<file path="config.mk">
export PLATFORM = ihp-sg13g2
export DESIGN_NAME = fetch_unit
export DESIGN_NICKNAME = d
export VERILOG_FILES = /design/src/rtl/fetch_unit.sv
export SDC_FILE = /design/constraint.sdc
export NUM_CORES = 1
export LEC_CHECK = 0
export BUFFER_PORTS_ARGS = -buffer_cell sg13g2_buf_1
export CORE_MARGIN = 20
export CORE_UTILIZATION = 44
export CTS_CLUSTER_DIAMETER = 150
export DETAILED_ROUTE_END_ITERATION = 6
export GPL_ROUTABILITY_DRIVEN = 0
export HOLD_SLACK_MARGIN = 0.1
export PLACE_DENSITY = 0.79
export SETUP_SLACK_MARGIN = 0.4
export SLEW_MARGIN = 20
export SYNTH_ARGS = -nofsm -noshare
export SYNTH_HDL_FRONTEND = slang
export SYNTH_SLANG_ARGS = --single-unit
</file>
<file path="constraint.sdc">
create_clock -name clock -period 1.2 [get_ports clock]
set_input_delay 0.24 -clock clock [delete_from_list [all_inputs] [get_ports clock]]
set_output_delay 0.24 -clock clock [all_outputs]
set_load 0.01 [all_outputs]
</file>
<file path="src/rtl/fetch_unit.sv">
// Instruction fetch stage: holds the PC, issues one word read per cycle and hands
// PC-tagged instructions to decode. Optional macro FETCH_ALIGN_CHECK_EN faults on misaligned redirects.
module fetch_unit #(
  parameter int unsigned       ADDR_W     = 32,
  parameter int unsigned       DATA_W     = 32,
  parameter logic [ADDR_W-1:0] START_ADDR = 32'h80020000
) (
  input  logic              clock,
  input  logic              reset,
  input  logic              stall,
  input  logic              redirect,
  input  logic [ADDR_W-1:0] redirect_pc,
  output logic [ADDR_W-1:0] mem_address,
  output logic [1:0]        mem_access_size,
  output logic              mem_rw,
  output logic              mem_enable,
  input  logic [DATA_W-1:0] mem_data,
  input  logic              mem_busy,
  output logic [DATA_W-1:0] insn,
  output logic [ADDR_W-1:0] insn_pc,
  output logic              insn_valid,
  output logic              fetch_fault
);

  typedef enum logic [1:0] {StIdle, StRun, StFault} state_e;

  state_e              r_state;
  state_e              w_state_next;
  logic [ADDR_W-1:0]   r_pc;
  logic                r_req_valid;
  logic [ADDR_W-1:0]   r_req_pc;
  logic [DATA_W-1:0]   r_insn;
  logic [ADDR_W-1:0]   r_insn_pc;
  logic                r_insn_valid;
  logic                r_fault;
  logic                w_misaligned;
  logic [ADDR_W-1:0]   w_redirect_pc;

`ifdef FETCH_ALIGN_CHECK_EN
  assign w_misaligned  = (redirect_pc[1:0] != 2'b00);
  assign w_redirect_pc = redirect_pc;
`else
  // Low address bits are silently dropped; the fault path is unreachable.
  assign w_misaligned  = 1'b0;
  assign w_redirect_pc = redirect_pc & ~{{(ADDR_W-2){1'b0}}, 2'b11};
`endif

  always_ff @(posedge clock) begin
    if (reset) begin
      r_state <= StIdle;
    end else begin
      r_state <= w_state_next;
    end
  end

  always_comb begin
    w_state_next = r_state;
    unique case (r_state)
      StIdle:  w_state_next = StRun;
      StRun:   if (redirect && w_misaligned) w_state_next = StFault;
      StFault: w_state_next = StFault;
      default: w_state_next = StIdle;
    endcase
  end

  always_comb begin
    mem_enable = 1'b0;
    if (r_state == StRun) begin
      mem_enable = !(stall && r_insn_valid) && !redirect;
    end
  end

  assign mem_address     = r_pc;
  assign mem_access_size = 2'b00;
  assign mem_rw          = 1'b1;
  assign insn            = r_insn;
  assign insn_pc         = r_insn_pc;
  assign insn_valid      = r_insn_valid;
  assign fetch_fault     = r_fault;

  always_ff @(posedge clock) begin
    if (reset) begin
      r_pc         <= START_ADDR;
      r_req_valid  <= 1'b0;
      r_req_pc     <= '0;
      r_insn       <= '0;
      r_insn_pc    <= '0;
      r_insn_valid <= 1'b0;
      r_fault      <= 1'b0;
    end else if (r_state == StRun) begin
      if (redirect) begin
        r_req_valid  <= 1'b0;
        r_insn_valid <= 1'b0;
        if (w_misaligned) begin
          r_fault <= 1'b1;
        end else begin
          r_pc <= w_redirect_pc;
        end
      end else if (stall && r_insn_valid) begin
        // Decode holds the current insn; the in-flight word is dropped and re-fetched later.
        if (r_req_valid) begin
          r_pc        <= r_req_pc;
          r_req_valid <= 1'b0;
        end
      end else if (mem_busy && r_req_valid) begin
        r_pc         <= r_req_pc;
        r_req_valid  <= 1'b0;
        r_insn_valid <= 1'b0;
      end else begin
        if (r_req_valid) begin
          r_insn       <= mem_data;
          r_insn_pc    <= r_req_pc;
          r_insn_valid <= 1'b1;
        end else begin
          r_insn_valid <= 1'b0;
        end
        r_req_valid <= 1'b1;
        r_req_pc    <= r_pc;
        r_pc        <= r_pc + ADDR_W'(4);
      end
    end
  end

endmodule

</file>
==> results.tsv, run 1 <==
stage	metric	value	unit
floorplan	start_util	44.9	%
timing	whs	0.166	ns
global_routing	grt_use_total	12.3	%
critical_path	rrSetupSlack	-0.15	ns
timing	hold_viol_final	0	
placement	io_buffers	164	
critical_path	crit_path_start	insn_valid$_SDFFE_PP0P_	
global_routing	grt_pass1_wl	61.6	mm
routing	drt_iter0_markers	893	
cts	cts_root_buffer	buf_8	
critical_path	r2r-end	mem_address[3]$_SDFFE_PP0P_	
synth	ys_ff_latch	132	
critical_path	rr_startpoint	insn_valid$_SDFFE_PP0P_	
global_routing	overflow	0	
cells_and_area	n_antenna_cell	0	
synth	netlist_instances	806	
synth	synthTopCellsByArea	dfrbpq_1 (51%), nand2_1 (12%), a21oi_1 (8.5%)	
timing	slew_viol_final	0	
routing	ant_nets	0	
critical_path	critPathKind	flop to flop	
global_routing	antenna_found_initial	0	
cells_and_area	design_area	0.0240	mm^2
critical_path	crit_path_end	mem_address[3]$_SDFFE_PP0P_	
power_and_ir_drop	power_density	555	mW/mm^2
timing	rsz0062_at_grt	yes	
cts	clkSlewWorstSetupHoldPaths	0.03	ns
synth	yosysWarnings	1	
cells_and_area	final_layout_size_suffix_gt1_share	48.5	%
routing	top_layer_used	Metal5	
timing	setup_slack	-0.152	ns
routing	route.detailed.drc	0	
floorplan	die_area	0.0439	mm^2
outcome	violations	max-fanout violations, negative setup slack	
run	cap_violations	0	
routing	viasPerCell	6.18	
cts	cts_buffer_depth	3	
cells_and_area	final_nets	1535	
cts	cts_made_buffers	49	
timing	skew	0.0123	ns
power_and_ir_drop	peakVddDrop	0.0151	V
routing	num_vias	9093	
placement	hpwl	24.3	mm
placement	place_area	0.0160	mm^2
global_routing	grt_max_degree	17	
timing	worst_pin_slew	0.279	ns
cts	clkLatencyLatePin	0.38	ns
routing	routed_wl	49.0	mm
timing	final-setup-viol-count	123	
routing	metal2_length	25.5	mm
routing	routed-wl-metal4	5.38	mm
floorplan	io_pins	171	
critical_path	rr_worst_depth	11	
synth	synth.cell_area	0.0126	mm^2
cts	cts_max_level	5	
global_routing	grt_pass1_vias	8182	
placement	dp_slack	-0.162	ns
synth	synth_top_area_share	51.2	%
floorplan	die_h	209	um
floorplan	taps	0	
synth	ys_seq_area_share	51.2	%
critical_path	crit_required	1.42	ns
cts	cts_tree	done	
routing	metal3_length	18.1	mm
power_and_ir_drop	cellLeakagePower	585	nW
timing	period_share	113	%
synth	avgSynthCellArea	15.7	um^2
critical_path	cp_max_fo	7	
routing	drt_first_pass_iters	5	
timing	max-slew-margin-rel	88.9	%
routing	wl_per_cell	33.3	um
critical_path	cp.arrival	1.58	ns
timing	max_freq	740	MHz
power_and_ir_drop	power	0.0133	W
synth	synth-main-ff-cell	dfrbpq_1	
timing	final_period_minus_worst_setup_slack	1.35	ns
outcome	status	finished, violations left	
cts	numClockSinks	132	
floorplan	die_w	209	um
synth	yosysTopAreaCell	dfrbpq_1	
min_path	min_path_type	input pin to flop	
synth	synth_cell_types	36	
critical_path	endpoint_kind	flop	
floorplan	core-area	0.0281	mm^2
floorplan	rows	44	
timing	drv_fanout	1	
critical_path	cp-start-kind	flop	
cells_and_area	area_growth	90.1	%
## per-layer routing
| layer | up-vias | GRT usage, % |
|---|---|---|
| Metal5 | - | 0 |
| Metal4 | 10 | 1.19 |
| Metal3 | 683 | 16.9 |
| Metal2 | 4328 | 33.0 |
| Metal1 | 4072 | - |
## critical path, stage by stage (launching register included)
cell and delay [ns]:
dfrbpq_2 0.20, buf_8 0.08, buf_8 0.06, and2_1 0.11, buf_1 0.10, a21oi_2 0.11, buf_8 0.13, buf_2 0.09
buf_8 0.08, o21ai_1 0.05, a22oi_1 0.09, nor2_1 0.11
## sequential cells by signal, indices dropped and copies added (netlist names)
signal,count
r_state,2
insn_valid,1
mem_address,32
r_req_valid,1
insn,32
r_req_pc,32
insn_pc,32
## power breakdown
group	internal (W)	switching [W]	total, W
sequential	0.00611	0.0000754	0.00618
combinational	0.000733	0.000668	0.00140
clock	0.00399	0.00174	0.00573
## placed cells by master (no fill, tap or decap), drive strengths merged
cell type / Yosys / routed
and2: 10 / 10
o21ai: 46 / 46
a21oi: 118 / 118
tiehi: 1 / 133
nand3: 23 / 23
nand2: 217 / 217
nor2: 28 / 28
and4: 4 / 4
inv: 15 / 19
buf: 82 / 575
and3: 5 / 5
nand4: 13 / 13
nand2b: 5 / 5
dfrbpq: 132 / 132
nor3: 22 / 22
a221oi: 18 / 18
nor4: 13 / 13
tielo: 1 / 3
nand3b: 3 / 3
or2: 5 / 5
or3: 5 / 5
a22oi: 13 / 13
dlygate4sd3: 0 / 34
or4: 3 / 3
nor2b: 12 / 12
mux2: 5 / 5
a21o: 7 / 7
## per-stage QoR
stage               std cells  utilization, %  setup TNS [ns]
floorplan                 940               -         -0.0540
global placement         1192            57.0           -7.73
detailed placement       1192            57.0          -11.60
CTS                      1391            79.8          -0.163
global route             1471            85.4          -14.98
finish                   1471            85.4           -8.06
## kinds of logic (layout without fill, tap and decap cells)
kind of cell / Yosys count / count (layout) / share of synthesized area (%)
buf+inv: 97 / 628 / 7.71
compound gates: 202 / 202 / 15.7
simple gates: 368 / 368 / 24.6
flops: 132 / 132 / 51.2
other cells: 2 / 136 / 0.115
mux: 5 / 5 / 0.718
## cell type report
cell class              count  area, um^2
inverters                  15        81.6
clock buffers              52        1530
tie cells                 136         987
flip-flops and latches    132        6630
fillers                   798        4090
repair buffers            557        8220
clock inverters             4        21.8
multi-input cells         575        6550
## worst min path at each step
| stage | from | end | slack [ns] | cells after the start |
|---|---|---|---|---|
| 6_report | redirect_pc[14] | mem_address[14]$_SDFFE_PP0P_ | 0.17 | 3 |
| 5_1_grt | redirect_pc[13] | mem_address[13]$_SDFFE_PP0P_ | 0.15 | 3 |
| 4_1_cts | redirect_pc[10] | mem_address[10]$_SDFFE_PP0P_ | 0.11 | 3 |
| 3_5_place_dp | r_state[0]$_SDFFE_PP0N_ | r_state[1]$_SDFFE_PP0N_ | 0.27 | 1 |
| 3_3_place_gp | r_state[1]$_SDFFE_PP0N_ | r_state[0]$_SDFFE_PP0N_ | 0.27 | 1 |
| 2_1_floorplan | r_state[1]$_SDFFE_PP0N_ | r_state[0]$_SDFFE_PP0N_ | 0.24 | 1 |
## synthesized netlist by cell type, types with 6 or more instances
cell type	count
nor2_1	27
dfrbpq_1	132
a21o_1	7
nand2_1	216
a21oi_1	118
buf_4	16
nand4_1	13
and2_1	10
nand3_1	23
inv_1	15
buf_8	6
buf_2	25
a22oi_1	13
nor3_1	19
o21ai_1	46
a221oi_1	18
nor4_1	9
nor2b_1	12
buf_1	34
## repair_timing
| item | in CTS | in global routing |
|---|---|---|
| gates resized for setup | 559 | 132 |
| setup endpoints to repair | 228 | 228 |
| pin swaps | 168 | 46 |
| setup buffers | 109 | 80 |
| hold buffers | 34 | 0 |
| endpoints found under the hold margin | 34 | 0 |
Note: power is estimated with default switching activity, not from simulation.
==> run 2: changes to the inputs <==
--- a/config.mk
+++ b/config.mk
@@ -12,7 +12,7 @@
 export DETAILED_ROUTE_END_ITERATION = 6
 export GPL_ROUTABILITY_DRIVEN = 0
 export HOLD_SLACK_MARGIN = 0.1
-export PLACE_DENSITY = 0.79
+export PLACE_DENSITY = 0.77
 export SETUP_SLACK_MARGIN = 0.4
 export SLEW_MARGIN = 20
 export SYNTH_ARGS = -nofsm -noshare
==> constraint.sdc (replaced) <==
create_clock -name clock -period 1.3 [get_ports clock]
set_input_delay 0.26 -clock clock [delete_from_list [all_inputs] [get_ports clock]]
set_output_delay 0.26 -clock clock [all_outputs]
set_load 0.1 [all_outputs]
==> run 2 against run 1 <==
  * The run still ends with max-fanout violations, negative setup slack unresolved
  * Critical path depth is 2 lower
  * First-iteration DRC count is 39% higher
  * Clock skew is 0.017 ns higher
  * Utilization is 3.4 points higher
  * Die area stayed put
  * Count of clock-buffer cells in the layout is 5 higher
  * Sequential power is 7.4% lower
  * Worst setup slack better by 0.019 ns
  * Routed wire length is 10% higher
  * Clock power is 3.7% lower
  * Critical path type unchanged
  * Largest power group unchanged
==> results.tsv, run 2 (synthesis gave the netlist of run 1 again) <==
stage	metric	value	unit
cells_and_area	final_layout_size_suffix_gt1_share	43.6	%
timing	final_period_minus_worst_setup_slack	1.43	ns
run	cap_violations	0	
cts	cts_buffer_depth	3	
cells_and_area	n_antenna_cell	0	
cts	numClockSinks	132	
cells_and_area	multi_input_area	0.00624	mm^2
routing	ant_nets	0	
cts	cts_tree	done	
floorplan	die_area	0.0439	mm^2
timing	drv_fanout	1	
floorplan	core-area	0.0281	mm^2
floorplan	io_pins	171	
floorplan	rows	44	
cells_and_area	final_cells	1444	
routing	routed_wl	54.0	mm
cells_and_area	final_nets	1503	
critical_path	cp_max_fo	4	
critical_path	path_buf_inv	4	
timing	period_share	110	%
timing	max-slew-margin-rel	89.4	%
cts	cts_made_buffers	49	
global_routing	grt_pass1_wl	63.4	mm
timing	slew_viol_final	0	
floorplan	start_util	44.9	%
outcome	violations	max-fanout violations, negative setup slack	
routing	drt_iter0_markers	1238	
floorplan	taps	0	
routing	num_vias	9464	
floorplan	die_w	209	um
timing	skew	0.0295	ns
cells_and_area	fin_util	88.8	%
critical_path	rr_worst_depth	9	
min_path	hold_depth	3	
global_routing	grt_max_degree	17	
critical_path	critPathKind	flop to flop	
power_and_ir_drop	peakVddDrop	0.0143	V
routing	viasPerCell	6.55	
critical_path	crit_path_cell_trace	buf_8, a22oi_1, buf_2, buf_1, nor2_2, buf_2, a22oi_1, o21ai_1, or4_1	
global_routing	grt_use_total	12.8	%
cts	clkLatencyLatePin	0.40	ns
critical_path	critPathSlowestCell	dfrbpq_2	
power_and_ir_drop	power_density	514	mW/mm^2
critical_path	cp.arrival	1.68	ns
floorplan	die_h	209	um
timing	final-setup-viol-count	60	
outcome	status	finished, violations left	
routing	route.detailed.drc	0	
global_routing	antenna_found_initial	0	
cells_and_area	seq_area	0.00665	mm^2
critical_path	crit_required	1.55	ns
power_and_ir_drop	cellLeakagePower	578	nW
critical_path	crit_family	buffers and inverters	
timing	worst_pin_slew	0.266	ns
placement	hpwl	24.7	mm
cells_and_area	layout_commonest_cell	buf_1	
placement	placedCellCount	1168	
routing	wl_per_cell	37.4	um
cts	cts_max_level	5	
cells_and_area	fillers	688	
timing	hold_viol_final	0	
critical_path	path_depth	9	
global_routing	overflow	0	
min_path	min_path_type	input pin to flop	
cts	cts_root_buffer	buf_8	
routing	drt_first_pass_iters	5	
timing	setup_slack	-0.133	ns
cells_and_area	area_growth	97.6	%
cts	clkSlewWorstSetupHoldPaths	0.03	ns
critical_path	endpoint_kind	flop	
critical_path	crit_path_max_incr_delay	0.20	ns
timing	rsz0062_at_grt	yes	
timing	max_freq	698	MHz
global_routing	grt_pass1_vias	8092	
critical_path	cp-start-kind	flop	
placement	io_buffers	164	
cells_and_area	layout_common_cells	buf_1 (254), tiehi (133), buf_8 (131)	
run 2: cell types whose count changed in the layout (fill, tap and decap cells not counted), sizes merged:
cell	previous run	this run
buf	575	550
dlygate4sd3	34	32
run 2: path summary, 6_finish.rpt:
check	startpoint	endpoint	slack [ns]
worst min-delay path	redirect_pc[5]	mem_address[5]$_SDFFE_PP0P_	0.15
worst max register to register	insn_valid$_SDFFE_PP0P_	mem_address[17]$_SDFFE_PP1P_	-0.13
worst min register to register	r_state[0]$_SDFFE_PP0N_	r_state[1]$_SDFFE_PP0N_	0.30
worst max-delay path	insn_valid$_SDFFE_PP0P_	mem_address[17]$_SDFFE_PP1P_	-0.13
run 2: worst register-to-register path, stage by stage (launching register included):
cell and delay (ns):
dfrbpq_2 0.20, buf_8 0.08, a22oi_1 0.11, buf_2 0.15
buf_1 0.13, nor2_2 0.09, buf_2 0.13, a22oi_1 0.13
o21ai_1 0.10, or4_1 0.18
run 2: through the flow:
| stage | cell area [um^2] | total power [W] | setup TNS (ns) | hold slack [ns] | worst slack, ns |
|---|---|---|---|---|---|
| 2_1_floorplan | 14000 | 0.00635 | -11.68 | 0.242 | -0.186 |
| 3_3_place_gp | 15500 | 0.00655 | -1.60 | 0.262 | -0.0672 |
| 3_5_place_dp | 15500 | 0.00656 | -4.14 | 0.266 | -0.118 |
| 4_1_cts | 22100 | 0.0123 | 0 | 0.109 | 0.0595 |
| 5_1_grt | 25000 | 0.0130 | -5.72 | 0.109 | -0.196 |
| 6_report | 25000 | 0.0128 | -1.97 | 0.146 | -0.133 |
run 2: power breakdown:
part           switching (W)  internal, W  total, W
logic               0.000872     0.000713   0.00159
clock network        0.00178      0.00373   0.00552
registers          0.0000773      0.00564   0.00572
run 2: metal layers:
layer	GRT usage (%)	vias to the layer above	wire, um
Metal1	-	4008	-
Metal2	35.2	4567	27200
Metal3	17.4	870	19600
Metal4	0.784	19	7110
Metal5	0	-	123
run 2: cell type report:
cell class	instances	share of cell area [%]
repair buffers	525	37.7
flip-flops and latches	132	26.6
multi-input cells	575	25.0
clock buffers	57	6.26
tie cells	136	3.96
inverters	15	0.327
clock inverters	4	0.0873
run 2: repair_timing:
action                                 4_1_cts  5_1_grt
pin swaps                                  104      126
hold buffers                                32        0
resized for setup                          531      305
setup endpoints to repair                  227      228
setup buffers                              104       79
endpoints found under the hold margin       32        0
==> run 3: changes to the inputs <==
--- a/config.mk
+++ b/config.mk
@@ -12,7 +12,7 @@
 export DETAILED_ROUTE_END_ITERATION = 6
 export GPL_ROUTABILITY_DRIVEN = 0
 export HOLD_SLACK_MARGIN = 0.1
-export PLACE_DENSITY = 0.77
+export PLACE_DENSITY = 0.73
 export SETUP_SLACK_MARGIN = 0.4
 export SLEW_MARGIN = 20
 export SYNTH_ARGS = -nofsm -noshare
==> run 3 against run 2 <==
  * The run ends with max-fanout violations unresolved
  * Clock power down 3%
  * Die area stayed put
  * Combinational power down 14%
  * Via count fell by 16%
  * Routed wire length fell by 25%
  * Highest routed layer unchanged
  * Clock skew decreased by 0.023 ns
  * Sequential power barely moved
==> results.tsv, run 3 (synthesis gave the netlist of run 1 again) <==
stage	metric	value	unit
cells_and_area	final_layout_size_suffix_gt1_share	33.0	%
timing	final_period_minus_worst_setup_slack	1.30	ns
cells_and_area	n_antenna_cell	0	
floorplan	io_pins	171	
cts	cts_root_buffer	buf_8	
cells_and_area	final_nets	1428	
critical_path	endpoint_kind	flop	
cts	cts_tree	done	
critical_path	critPathSlowestCell	dfrbpq_2	
power_and_ir_drop	peakVddDrop	0.0207	V
critical_path	cp_max_fo	7	
run	cap_violations	0	
critical_path	cpMostUsedCell	buf_1	
cells_and_area	fin_util	80.6	%
critical_path	crit_path_max_incr_delay	0.18	ns
timing	hold_viol_final	0	
floorplan	die_w	209	um
global_routing	grt_pass1_wl	57.4	mm
critical_path	crit_family	buffers and inverters	
global_routing	grt_max_degree	17	
timing	slew_viol_final	0	
min_path	min_path_type	input pin to flop	
timing	period_share	99.8	%
floorplan	start_util	44.9	%
floorplan	core-area	0.0281	mm^2
routing	drt_iter0_markers	621	
cells_and_area	area_growth	79.2	%
critical_path	critPathKind	flop to flop	
cts	cts_buffer_depth	3	
cts	cts_made_buffers	49	
placement	placedCellCount	1168	
critical_path	path_depth	9	
timing	worst_pin_slew	0.255	ns
critical_path	path_buf_inv	5	
power_and_ir_drop	cellLeakagePower	632	nW
timing	max-slew-margin-rel	89.8	%
routing	num_vias	7939	
timing	final-setup-viol-count	0	
placement	place_area	0.0155	mm^2
cts	clkSlewWorstSetupHoldPaths	0.03	ns
floorplan	taps	0	
cells_and_area	layout_common_cells	buf_1 (216), nand2_1 (181), tiehi (133)	
global_routing	antenna_found_initial	0	
critical_path	cp-start-kind	flop	
outcome	status	finished, violations left	
floorplan	rows	44	
cts	numClockSinks	132	
critical_path	cp.arrival	1.53	ns
timing	max_freq	770	MHz
placement	io_buffers	164	
cells_and_area	design_area	0.0226	mm^2
outcome	violations	max-fanout violations	
cts	cts_max_level	5	
routing	routed_wl	40.7	mm
global_routing	grt_pass1_vias	7730	
timing	rsz0062_at_grt	yes	
cells_and_area	layout_commonest_cell	buf_1	
timing	drv_fanout	1	
critical_path	crit_path_cell_trace	nand2b_1, buf_1, buf_1, nor4_2, buf_4, buf_1, buf_8, nand2_2, a21oi_1	
cts	clkLatencyLatePin	0.37	ns
floorplan	die_h	209	um
global_routing	grt_use_total	11.5	%
routing	wl_per_cell	29.7	um
routing	drt_first_pass_iters	5	
min_path	hold_depth	3	
critical_path	crit_required	1.53	ns
routing	viasPerCell	5.80	
floorplan	die_area	0.0439	mm^2
timing	tns	0	ns
global_routing	overflow	0	
routing	ant_nets	0	
cells_and_area	final_cells	1368	
critical_path	rr_worst_depth	9	
timing	skew	0.00622	ns
routing	route.detailed.drc	0	
power_and_ir_drop	power_density	548	mW/mm^2
placement	hpwl	24.5	mm
run 3: cell count changes in the layout (fill, tap and decap cells not counted), moves of 4 or more:
cell,before,now
a21oi_1,20,90
a21oi_2,98,28
nand2_1,118,181
nand2_2,99,36
buf_1,254,216
buf_16,109,85
buf_8,131,115
buf_4,13,19
dfrbpq_1,33,39
dfrbpq_2,99,93
buf_2,43,39
run 3: layer usage:
metal	routed length, um	track usage, %	vias to the layer above
Metal1	-	-	3849
Metal2	22200	30.7	3707
Metal3	15900	16.5	373
Metal4	2610	0.673	10
Metal5	22	0	-
run 3: final timing paths:
check / start / to / slack, ns
worst min register to register: r_state[0]$_SDFFE_PP0N_ / r_state[1]$_SDFFE_PP0N_ / 0.27
worst max-delay path: r_state[1]$_SDFFE_PP0N_ / insn[6]$_SDFFE_PP0P_ / 0.002
worst max register to register: r_state[1]$_SDFFE_PP0N_ / insn[6]$_SDFFE_PP0P_ / 0.002
worst min-delay path: redirect_pc[15] / mem_address[15]$_SDFFE_PP0P_ / 0.13
run 3: report_power, final:
group | switching [W] | total (W) | internal [W]
combinational | 0.000735 | 0.00136 | 0.000623
clock | 0.00162 | 0.00534 | 0.00372
sequential | 0.0000663 | 0.00571 | 0.00564
run 3: layout make-up:
cell class	instances	area, um^2
Timing Repair Buffer	450	7730
Sequential cell	132	6640
Multi-Input combinational cell	575	5620
Fill cell	993	5460
Clock buffer	56	1550
Tie cell	136	987
Inverter	15	81.6
Clock inverter	4	21.8
run 3: worst register-to-register path: stages, from the launching register on:
cell	delay [ns]
dfrbpq_2	0.18
nand2b_1	0.11
buf_1	0.10
buf_1	0.10
nor4_2	0.16
buf_4	0.17
buf_1	0.10
buf_8	0.09
nand2_2	0.06
a21oi_1	0.10
run 3: timing repair:
item / in CTS / in global routing
setup buffers: 87 / 21
hold buffers: 32 / 0
pin swaps: 27 / 23
endpoints found under the setup margin: 227 / 228
hold endpoints to repair: 32 / 0
gates resized for setup: 432 / 160
run 3: through the flow:
stage | power [W] | setup WS (ns) | hold slack (ns)
2_1_floorplan | 0.00635 | -0.186 | 0.242
3_3_place_gp | 0.00655 | -0.0240 | 0.256
3_5_place_dp | 0.00656 | -0.0846 | 0.266
4_1_cts | 0.0122 | 0.0212 | 0.119
5_1_grt | 0.0127 | -0.0671 | 0.109
6_report | 0.0124 | 0.00209 | 0.135
